==> config.mk <==
export PLATFORM = ihp-sg13g2
export DESIGN_NAME = mem_req_scheduler
export DESIGN_NICKNAME = d
export VERILOG_FILES = /design/src/rtl/mem_req_scheduler.sv
export SDC_FILE = /design/constraint.sdc
export NUM_CORES = 1
export LEC_CHECK = 0
export CAP_MARGIN = 15
export CORE_AREA = 18 18 549 552
export CTS_BUF_LIST = sg13g2_buf_16
export CTS_CLUSTER_SIZE = 5
export DETAILED_ROUTE_END_ITERATION = 10
export DIE_AREA = 0 0 567 570
export DONT_BUFFER_PORTS = 1
export PLACE_DENSITY = 0.3
export SLEW_MARGIN = 20
export SYNTH_ARGS = -nofsm -noshare
export SYNTH_HDL_FRONTEND = slang
export SYNTH_SLANG_ARGS = --single-unit
==> constraint.sdc <==
create_clock -name clk -period 1.11 [get_ports clk]
set_clock_uncertainty 0.1 [all_clocks]
set_input_delay 0.222 -clock clk [delete_from_list [all_inputs] [get_ports clk]]
set_output_delay 0.222 -clock clk [all_outputs]
set_load 0.02 [all_outputs]
==> src/rtl/mem_req_scheduler.sv <==
// Arbitrates dcache, icache and next-line prefetch line requests onto one
// cacheline adaptor port. An icache starvation counter bounds dcache bursts.
module mem_req_scheduler #(
    parameter int unsigned STARVE_LIMIT = 3
) (
    input  logic         clk,
    input  logic         reset_n,
    input  logic         dcache_pmem_read,
    input  logic         dcache_pmem_write,
    input  logic [31:0]  dcache_pmem_address,
    input  logic [255:0] dcache_pmem_wdata,
    output logic [255:0] dcache_pmem_rdata,
    output logic         dcache_pmem_resp,
    input  logic         icache_pmem_read,
    input  logic [31:0]  icache_pmem_address,
    output logic [255:0] icache_pmem_rdata,
    output logic         icache_pmem_resp,
    input  logic         pf_read,
    input  logic [31:0]  pf_address,
    output logic [255:0] pf_rdata,
    output logic         pf_resp,
    output logic         line_read,
    output logic         line_write,
    output logic [31:0]  line_address,
    output logic [255:0] line_wdata,
    input  logic [255:0] line_rdata,
    input  logic         line_resp,
    output logic         busy
);
    localparam logic [3:0]  LIMIT     = STARVE_LIMIT[3:0];
    localparam logic [31:0] LINE_MASK = ~32'h1F;

    typedef enum logic [2:0] {IDLE, SRV_D, SRV_I, SRV_P, DONE} state_e;

    state_e         state_q, state_d;
    logic [3:0]     starve_q, starve_d;
    logic           line_read_q, line_read_d;
    logic           line_write_q, line_write_d;
    logic [31:0]    line_addr_q, line_addr_d;
    logic [255:0]   line_wdata_q, line_wdata_d;

    logic d_req, force_i;
    assign d_req   = dcache_pmem_read | dcache_pmem_write;
    assign force_i = icache_pmem_read && (starve_q == LIMIT);

    always_comb begin
        state_d      = state_q;
        starve_d     = starve_q;
        line_read_d  = line_read_q;
        line_write_d = line_write_q;
        line_addr_d  = line_addr_q;
        line_wdata_d = line_wdata_q;
        case (state_q)
            IDLE: begin
                if (d_req && !force_i) begin
                    // Write wins when both dcache strobes are high.
                    state_d      = SRV_D;
                    line_addr_d  = dcache_pmem_address & LINE_MASK;
                    line_write_d = dcache_pmem_write;
                    line_read_d  = !dcache_pmem_write;
                    line_wdata_d = dcache_pmem_write ? dcache_pmem_wdata : '0;
                    if (icache_pmem_read && (starve_q < LIMIT))
                        starve_d = starve_q + 4'd1;
                end else if (icache_pmem_read) begin
                    state_d      = SRV_I;
                    line_addr_d  = icache_pmem_address & LINE_MASK;
                    line_read_d  = 1'b1;
                    line_write_d = 1'b0;
                    line_wdata_d = '0;
                    starve_d     = '0;
                end else if (pf_read) begin
                    state_d      = SRV_P;
                    line_addr_d  = pf_address & LINE_MASK;
                    line_read_d  = 1'b1;
                    line_write_d = 1'b0;
                    line_wdata_d = '0;
                end
            end
            SRV_D, SRV_I, SRV_P: begin
                if (line_resp) begin
                    state_d      = DONE;
                    line_read_d  = 1'b0;
                    line_write_d = 1'b0;
                end
            end
            DONE:    state_d = IDLE;
            default: state_d = IDLE;
        endcase
    end

    always_ff @(posedge clk) begin
        if (!reset_n) begin
            state_q      <= IDLE;
            starve_q     <= '0;
            line_read_q  <= 1'b0;
            line_write_q <= 1'b0;
            line_addr_q  <= '0;
            line_wdata_q <= '0;
        end else begin
            state_q      <= state_d;
            starve_q     <= starve_d;
            line_read_q  <= line_read_d;
            line_write_q <= line_write_d;
            line_addr_q  <= line_addr_d;
            line_wdata_q <= line_wdata_d;
        end
    end

    assign line_read    = line_read_q;
    assign line_write   = line_write_q;
    assign line_address = line_addr_q;
    assign line_wdata   = line_wdata_q;
    assign busy         = (state_q != IDLE);

    assign dcache_pmem_rdata = line_rdata;
    assign icache_pmem_rdata = line_rdata;
    assign pf_rdata          = line_rdata;

    // Responses pass straight through only for the requester being served.
    assign dcache_pmem_resp = (state_q == SRV_D) && line_resp;
    assign icache_pmem_resp = (state_q == SRV_I) && line_resp;
    assign pf_resp          = (state_q == SRV_P) && line_resp;
endmodule
* Word-level counts from Yosys, hierarchy flattened
Index checks and enable logic that the tools add are counted.
** Storage, ports and cells
- Bits in registers :: 297
- Bits of input ports :: 615
- Output and inout bits :: 1062
- Logic and storage cells :: 58
** Cells by class
- $add $sub $neg :: 1
- Order comparisons :: 1
- Equal/unequal tests :: 7
- Multiplexer cells :: 24
- Bitwise operators :: 1
- Reduce and logical (&&, ||, !) cells :: 18
** Operators with widths (number)
- two-way mux 256 bit :: 4
- two-way mux 32 bit :: 3
- two-way mux 3 bit :: 4
- two-way mux 4 bit :: 3
- two-way mux 1 bit :: 7
- == test 3 x 2 -> 1 bit, second input constant :: 2
- logical AND 1 bit :: 6
- case mux 3 bit (2 select lines) :: 1
- AND reduction 3 bit :: 2
- nonzero test 3 bit :: 2
- adder 4 x 1 -> 4 bit, second input constant :: 1
- == test 4 x 2 -> 1 bit, second input constant :: 1
- < comparator 4 x 2 -> 1 bit, second input constant :: 1
- inequality test 4 bit, second input constant :: 1
- case mux 1 bit (2 select lines) :: 2
- AND reduction 2 bit :: 2
- nonzero test 2 bit :: 2
- == test 3 x 1 -> 1 bit, second input constant :: 1
- logical NOT 3 bit :: 1
- OR reduction 3 bit :: 1
- logical NOT 1 bit :: 2
- inequality test 2 x 1 -> 1 bit, second input constant :: 1
- inequality test 2 bit, second input constant :: 1
- bitwise OR 1 bit :: 1

* Logic depth before layout (Yosys ltp)
Gate-level depths: netlist (run 1).
- Word-level depth :: 6
- Depth in mapped cells :: 9
- Mapped depth without buffers :: 6

* Least setup slack after synthesis (run 1)
OpenSTA, ideal clock, no wires.
- Path kind :: input -> register
- Start point :: input port icache_pmem_read
- End point :: register line_wdata_q[115], in the netlist line_wdata[115]
- Library setup time :: 122 ps
- Arrival time :: 974 ps
- Data required time :: 888 ps
- Setup slack :: -86 ps
- Stages :: 8
- Path buffers :: 4
- Cell sequence :: buf_4 > nor4_2 > nand2b_2 > buf_8 > buf_8 > buf_8 > a22oi_1 > nor2_1
** Between the ends
- Word-level cells in the longest chain between the ends :: 5
- Elaborated cells on any way between the ends :: 7
- Classes of those cells :: mux: 2; reduce/logical: 5
** RTL lines
- start, declared :: line 14 : input logic icache_pmem_read,
- logical AND 1 bit :: line 44 : assign force_i = icache_pmem_read && (starve_q == LIMIT);
- logical NOT 1 bit :: line 55 : if (d_req && !force_i) begin
- logical AND 1 bit :: line 55
- nonzero test 3 bit (no line)
- AND reduction 2 bit (no line)
- end signal, assigned :: line 105 : line_wdata_q <= line_wdata_d;
- end, declared :: line 40 : logic [255:0] line_wdata_q, line_wdata_d;
Parallel ways exist; a longest one is shown, timed or not.
A chain may end at the register's enable or synchronous reset.

* Worst setup path in the final report (run 1)
- Start point :: register state_q[2]
- End point :: register line_wdata_q[118], in the netlist line_wdata[118]
** Between the ends
- Word-level cells in the longest chain between the ends :: 2
** RTL lines
- start, declared :: line 35 : state_e state_q, state_d;
- start signal, assigned :: line 100 : state_q <= state_d;
- logical NOT 3 bit :: line 53 : case (state_q)
- AND reduction 2 bit (no line)
Every way passes these cells.

==> results of run 1 <==
==> state kept, by name, indices dropped and copies added (netlist names) <==
register and cells:
starve_q 4, line_address 27, line_wdata 256, state_q 3
line_write 1, line_read 1
==> per-stage QoR <==
stage / setup WS (ps) / total power [mW]
3_5_place_dp: -498 / 20.2
2_1_floorplan: -47.5 / 20.3
6_report: -281 / 38.1
5_1_grt: -363 / 39.7
4_1_cts: -278 / 37.7
3_3_place_gp: -499 / 20.2
==> Yosys cell counts (all sizes together) <==
library cell and instances:
a21oi 31, nand2 31, nor3 29, nor2 326, or3 1, o21ai 31
tielo 1, and3 3, buf 887, nand4 1, dfrbpq 292, nand3 30
tiehi 1, nand2b 29, inv 6, a22oi 258, nor2b 2, or4 1
nor4 2, and2 2, or2 1
==> layout make-up <==
cell class,count,area (um^2),share of cell area
clock inverters,2,12.7,0.000317
tie cells,297,2160,0.0537
multi-input cells,778,7000,0.174
flip-flops and latches,292,14600,0.364
repair buffers,713,12600,0.315
inverters,6,38.1,0.000950
clock buffers,81,3670,0.0916
==> cells by family (layout without fill, tap and decap cells) <==
| kind of cell | count (synthesis) | after routing |
|---|---|---|
| buffers and inverters | 893 | 802 |
| and+or+nand+nor | 458 | 458 |
| AOI/OAI and AO/OA | 320 | 320 |
| DFF | 292 | 292 |
| other | 2 | 297 |
==> placed cells by master (no fill, tap or decap), types with 5 or more instances in the layout <==
cell type / count
a21oi_1: 30
a22oi_1: 258
buf_1: 93
buf_16: 133
buf_2: 75
buf_4: 26
buf_8: 127
dfrbpq_1: 125
dfrbpq_2: 167
dlygate4sd3_1: 338
inv_1: 6
nand2_1: 21
nand2_2: 10
nand2b_1: 28
nand3_1: 30
nor2_1: 318
nor2_2: 8
nor3_1: 28
o21ai_1: 31
tiehi: 292
tielo: 5
==> critical path: stages, from the launching register on <==
cell,delay [ps]
dfrbpq_2,180
nor3_2,110
buf_1,120
and3_2,190
buf_16,100
buf_16,70
buf_16,80
buf_4,120
buf_16,80
a22oi_1,50
nor2_1,70
==> final timing paths <==
kind	slack, ps	start	end
max reg2reg	-280	state_q[2]	line_wdata[118]
max	-280	state_q[2]	line_wdata[118]
min reg2reg	190	line_address[31]	line_address[31]
min	90	icache_pmem_read	line_address[25]
==> routing by layer <==
layer / vias to the layer above / share of wire / wire, um
Metal1: 6120 / - / -
Metal2: 6603 / 0.32 / 49800
Metal3: 287 / 0.62 / 96400
Metal4: 172 / 0.0061 / 961
Metal5: - / 0.060 / 9370
==> report_power, final <==
| part | switching, mW | internal [mW] |
|---|---|---|
| Sequential | 0.915 | 15.6 |
| Clock | 4.64 | 10.6 |
| Combinational | 2.72 | 3.67 |
| Total | 8.28 | 29.8 |
==> what timing repair did <==
item	4_1_cts	5_1_grt
gates resized for setup	164	395
endpoints found under the hold margin	291	1
pin swaps	109	62
hold buffers	339	1
setup buffers	38	23
endpoints found under the setup margin	370	484
==> metrics.md, run 1 <==
| Metric | Value |
|---|---|
| Worst r2r path cells | `10` |
| Port Buffers | `0` |
| Post-synthesis register bit count | `just under 300` |
| WHS Path Cells | `4` |
| Post-synthesis xor/xnor area fraction | `0` |
| # IOs | `approximately 1700` |
| Grt ovf | `0` |
| Multiplexer area fraction after synthesis | `0` |
| Cell Pwr Density | `between 900 and 1000 nW/um^2` |
| Initial antenna violation count | `5` |
| Final layout net count | `~2800` |
| GPL Wtd Cong | `about 0.60` |
| Number of distinct library cells after synthesis | `29` |
| Part of the cycle the worst path needs | `1.25` |
| DR vias | `around 13000` |
| Main area contributors after synthesis | `dfrbpq_1 (50%), buf_1 (20%), a22oi_1 (9.7%), nor2_1 (8.1%), buf_8 (4.8%)` |
| Mapped Cells | `roughly 2000` |
| First-pass GRT wire length | `between 150000 and 200000 um` |
| Placed instance area | `roughly 27000 um^2` |
| Hold Slack | `85.6 ps` |
| Violated checks | `fanout limit, setup timing` |
| Largest family of logic cells by synthesized area | `buffers and inverters` |
| CP max FO | `8` |
| Avg WL per Cell | `between 70 and 80 um` |
| Final Hold Fails | `0` |
| CTS sink count | `roughly 300` |
| Simple-gate share of the synthesized area | `0.124` |
| Worst skew pair latency | `between 300 and 400 ps` |
| Slew HR | `0.896` |
| Tap cells | `0` |
| Compound-cell area share of the yosys netlist | `0.117` |
| Post-synthesis sequential area ratio | `0.497` |
| DR vias/cell | `slightly above 6` |
| CTS clk-pin slew, worst paths | `about 20 ps` |
| # diodes | `0` |
| CP Data Arrival Time | `1530 ps` |
| CTS tree | `built` |
| Max-fanout violation count | `1` |
| Slew Viols, Final | `0` |
| GRT busiest layer | `Metal3` |
| Die width | `about 570 um` |
| Crit Path Category | `flip-flop to flip-flop` |
| Leakage | `15500 nW` |
| Worst setup SP type | `flip-flop` |
| Yosys top cell by area | `dfrbpq_1` |
| Crit end category | `flip-flop` |
| Setup repair after global routing missed its margin | `yes` |
| Metal4 global-route usage | `0.000655` |
| Layout cell share with drive strength beyond 1 | `0.255` |
| Slew @ Worst Pin | `roughly 260 ps` |
| Final core occ | `0.142` |
| Vias in the first global route | `between 10000 and 15000` |
| Clock tree root driver cell | `buf_16` |
| DP Cell Count | `between 1500 and 2000` |
| Max_cap viols | `0` |
| Die ar. | `roughly 320000 um^2` |
| GR Util Metal2 | `0.0829` |
| Mean Syn Cell Area | `between 10 and 15 um^2` |
| DRT iter0 DRCs | `590` |
| VDD IR max | `13.6 mV` |
| Minimum clock period after layout | `1390 ps` |
| DR pass1 iterations | `4` |
| Post-DRT Antenna Nets | `0` |
| # rows | `approximately 140` |
| Yosys warnings | `1` |
| Post-route setup TNS | `-57400 ps` |
| DRC | `0` |
| Clock buffer depth | `3` |
| Inserted Clock Buffers | `between 70 and 80` |
| Die Height | `570 um` |
| Drt total wl | `about 160000 um` |
| Status | `complete, but fails checks` |
| Final Cell Area | `roughly 40000 um^2` |
| Core area | `283000 um^2` |
| Yosys top cell area share | `0.497` |
| Total GRT Usage | `0.0603` |
| Fmax | `~0.7 GHz` |
| Final setup violation count | `292` |
| Required @ worst endpoint | `roughly 1200 ps` |
| Synthesized cell area | `about 29000 um^2` |
| Fill count | `~20000` |
| Post-DP HPWL | `134000 um` |
| Final worst setup slack | `-281 ps` |
| GR Metal3 Demand/Resource | `0.137` |
| Starting Density | `0.102` |
| H-tree levels | `4` |
| Largest net degree at the start of global routing | `26` |
| Final std cells w/o fill | `~2200` |
| Area grow syn2layout | `39.2%` |
| Hold WC Path Type | `input port to flip-flop` |
Power figures use the tool's default switching activity.
==> run 2, diff against run 1 <==
CORE_AREA = 18 18 558 561   (was 18 18 549 552)
DIE_AREA = 0 0 576 579   (was 0 0 567 570)
clock period = 1.8 ns   (was 1.11 ns; I/O delays follow)
==> metrics.md, run 2 (same netlist as run 1, synthesis figures left out) <==
| Metric | Value |
|---|---|
| Final Hold Fails | `0 (unchanged)` |
| Final Cell Area | `33600 um^2 (was 40100 um^2)` |
| DR WL Metal4 | `948 um (was 961 um)` |
| CTS tree | `built (unchanged)` |
| Slew @ Worst Pin | `348 ps (was 260 ps)` |
| Layout cell share with drive strength beyond 1 | `0.0851 (was 0.255)` |
| Setup repair after global routing missed its margin | `no (was yes)` |
| Port Buffers | `0 (unchanged)` |
| Die width | `576 um (was 567 um)` |
| Hold WC Path Type | `input port to flip-flop (unchanged)` |
| DRC | `0 (unchanged)` |
| CTS sink count | `292 (unchanged)` |
| Overall Power | `22.0 mW (was 38.1 mW)` |
| First-pass GRT wire length | `182000 um (was 192000 um)` |
| GPL Wtd Cong | `0.600 (was 0.604)` |
| Hold endpoint | `line_wdata[208] (was line_address[25])` |
| Tap cells | `0 (unchanged)` |
| # diodes | `0 (unchanged)` |
| R2r setup slk | `230 ps (was -280 ps)` |
| CP max stage cell | `dlygate4sd3_1 (was and3_2)` |
| Slew Viols, Final | `0 (unchanged)` |
| Initial antenna violation count | `10 (was 5)` |
| Placed instance area | `25500 um^2 (was 27000 um^2)` |
| Final std cells w/o fill | `1916 (was 2169)` |
| Worst-path cell chain | `dlygate4sd3_1 -> inv_1 -> nor2_1 -> nand2_1 -> nor2_1 (was nor3_2 -> buf_1 -> and3_2 -> buf_16 -> buf_16 -> buf_16 -> buf_4 -> buf_16 -> a22oi_1 -> nor2_1)` |
| DR vias | `12100 (was 13200)` |
| Largest stage delay, worst path | `380 ps (was 190 ps)` |
| Crit Path Category | `input port to primary output (was flip-flop to flip-flop)` |
| DP Cell Count | `1563 (was 1688)` |
| # rows | `143 (was 141)` |
| Required @ worst endpoint | `1340 ps (was 1240 ps)` |
| Clock tree root driver cell | `buf_16 (unchanged)` |
| Leakage | `16300 nW (was 15500 nW)` |
| Area grow syn2layout | `16.5% (was 39.2%)` |
| Worst reg2reg startpoint | `state_q[0] (was state_q[2])` |
| Setup Fix Bufs, Post-CTS | `0 (was 38)` |
| Status | `complete, but fails checks (unchanged)` |
| Avg WL per Cell | `77.8 um (was 72.2 um)` |
| CTS clk-pin slew, worst paths | `20 ps (about the same)` |
| Violated checks | `fanout limit (was fanout limit, setup timing)` |
| Worst skew pair latency | `330 ps (about the same)` |
| Core area | `292000 um^2 (was 283000 um^2)` |
| WHS Path Cells | `2 (was 4)` |
| VDD IR max | `4.98 mV (was 13.6 mV)` |
| Most used cell, CP | `nor2_1 (was buf_16)` |
| Largest net degree at the start of global routing | `60 (was 26)` |
| Grt ovf | `0 (unchanged)` |
| Post-DRT Antenna Nets | `0 (unchanged)` |
| CP max FO | `3 (was 8)` |
| CP Data Arrival Time | `1210 ps (was 1530 ps)` |
| Worst r2r dst | `line_address[17] (was line_wdata[118])` |
| Die ar. | `334000 um^2 (was 323000 um^2)` |
| DR vias/cell | `6.32 (was 6.08)` |
| Max reg flops | `256 (unchanged)` |
| Total GRT Usage | `0.0561 (was 0.0603)` |
| Slew HR | `0.861 (was 0.896)` |
| Cell Pwr Density | `655 nW/um^2 (was 950 nW/um^2)` |
| Max-fanout violation count | `1 (unchanged)` |
| Part of the cycle the worst path needs | `0.927` |
| Minimum clock period after layout | `~1700 ps` |
| DRT iter0 DRCs | `524 (was 590)` |
| Crit end category | `primary output (was flip-flop)` |
| Clock buffer depth | `3 (unchanged)` |
| Worst r2r path cells | `7 (was 10)` |
| Final layout net count | `2527 (was 2779)` |
| Die Height | `579 um (was 570 um)` |
| Post-DP HPWL | `129000 um (was 134000 um)` |
| Metal3 WL | `90700 um (was 96400 um)` |
| Final core occ | `0.115 (was 0.142)` |
| DR pass1 iterations | `4 (unchanged)` |
| Drt total wl | `149000 um (was 157000 um)` |
| Most frequent cells in the layout | `nor2_1 (323), dfrbpq_1 (292), tiehi (292), dlygate4sd3_1 (271), a22oi_1 (258) (was dlygate4sd3_1 (338), nor2_1 (318), tiehi (292), a22oi_1 (258), dfrbpq_2 (167))` |
| Commonest non-fill, non-tap cell in the layout | `nor2_1 (was dlygate4sd3_1)` |
| WL Metal2 | `51000 um (was 49800 um)` |
| Fmax | `approximately 0.60 GHz` |
| H-tree levels | `4 (unchanged)` |
| Worst setup SP type | `input port (was flip-flop)` |
| Inserted Clock Buffers | `76 (unchanged)` |
| Final setup violation count | `0 (was 292)` |
| Hold path start | `dcache_pmem_wdata[208] (was icache_pmem_read)` |
| # IOs | `1677 (unchanged)` |
| Starting Density | `0.0988 (was 0.102)` |
| Vias in the first global route | `13200 (was 14900)` |
| Max_cap viols | `0 (unchanged)` |
[run 2: cell count changes in the layout (fill, tap and decap cells not counted), moves of 10 or more]
cell / delta
nand2_2: -10
buf_4: -10
buf_1: +23
buf_2: -40
buf_8: -109
dfrbpq_1: +167
dlygate4sd3_1: -67
buf_16: -47
dfrbpq_2: -167
nand2_1: +10
[run 2: area by class of cell]
| class | count | area [um^2] |
|---|---|---|
| tie cells | 297 | 2160 |
| inverters | 6 | 32.7 |
| fillers | 21600 | 258000 |
| multi-input cells | 778 | 6940 |
| repair buffers | 461 | 6470 |
| clock buffers | 81 | 3670 |
| flip-flops and latches | 292 | 14300 |
| clock inverters | 1 | 10.9 |
[run 2: report_power, final]
part | switching (mW) | total [mW] | internal [mW]
registers | 0.809 | 10.3 | 9.51
clock network | 2.97 | 9.51 | 6.52
logic | 1.14 | 2.17 | 1.03
[run 2: how the worst max path moves through the flow]
stage / from / end / slack (ps) / cells after the start
2_1_floorplan: icache_pmem_read / line_wdata[115] / 470 / 8
3_3_place_gp: icache_pmem_read / line_wdata[168] / 70 / 7
3_5_place_dp: icache_pmem_read / line_wdata[58] / -30 / 8
4_1_cts: state_q[0] / line_wdata[104] / 130 / 8
5_1_grt: line_resp / dcache_pmem_resp / 50 / 5
6_report: line_resp / dcache_pmem_resp / 130 / 5
[run 2: critical path, delay by kind of cell]
kind / cells / cell delay [ps]
buf+inv: 2 / 430
simple gates: 3 / 410
[run 2: what timing repair did]
item	in CTS	in global routing
gates resized for setup	0	1
endpoints found under the hold margin	270	1
endpoints found under the setup margin	0	1
hold buffers	270	1
[run 2: per-layer routing]
metal   share of wire  vias up  global-route usage
Metal5          0.043        -             0.00840
Metal4         0.0064      112            0.000997
Metal3           0.61      221               0.126
Metal2           0.34     6134              0.0831
Metal1              -     5641                   -
[run 2: stage by stage]
stage / worst slack, ps / hold slack (ps) / setup TNS [ps]
2_1_floorplan: 466 / 151 / 0
3_3_place_gp: 70.8 / 169 / 0
3_5_place_dp: -25.3 / 168 / -73.6
4_1_cts: 126 / 0.291 / 0
5_1_grt: 51.4 / 5.84 / 0
6_report: 131 / 52.9 / 0
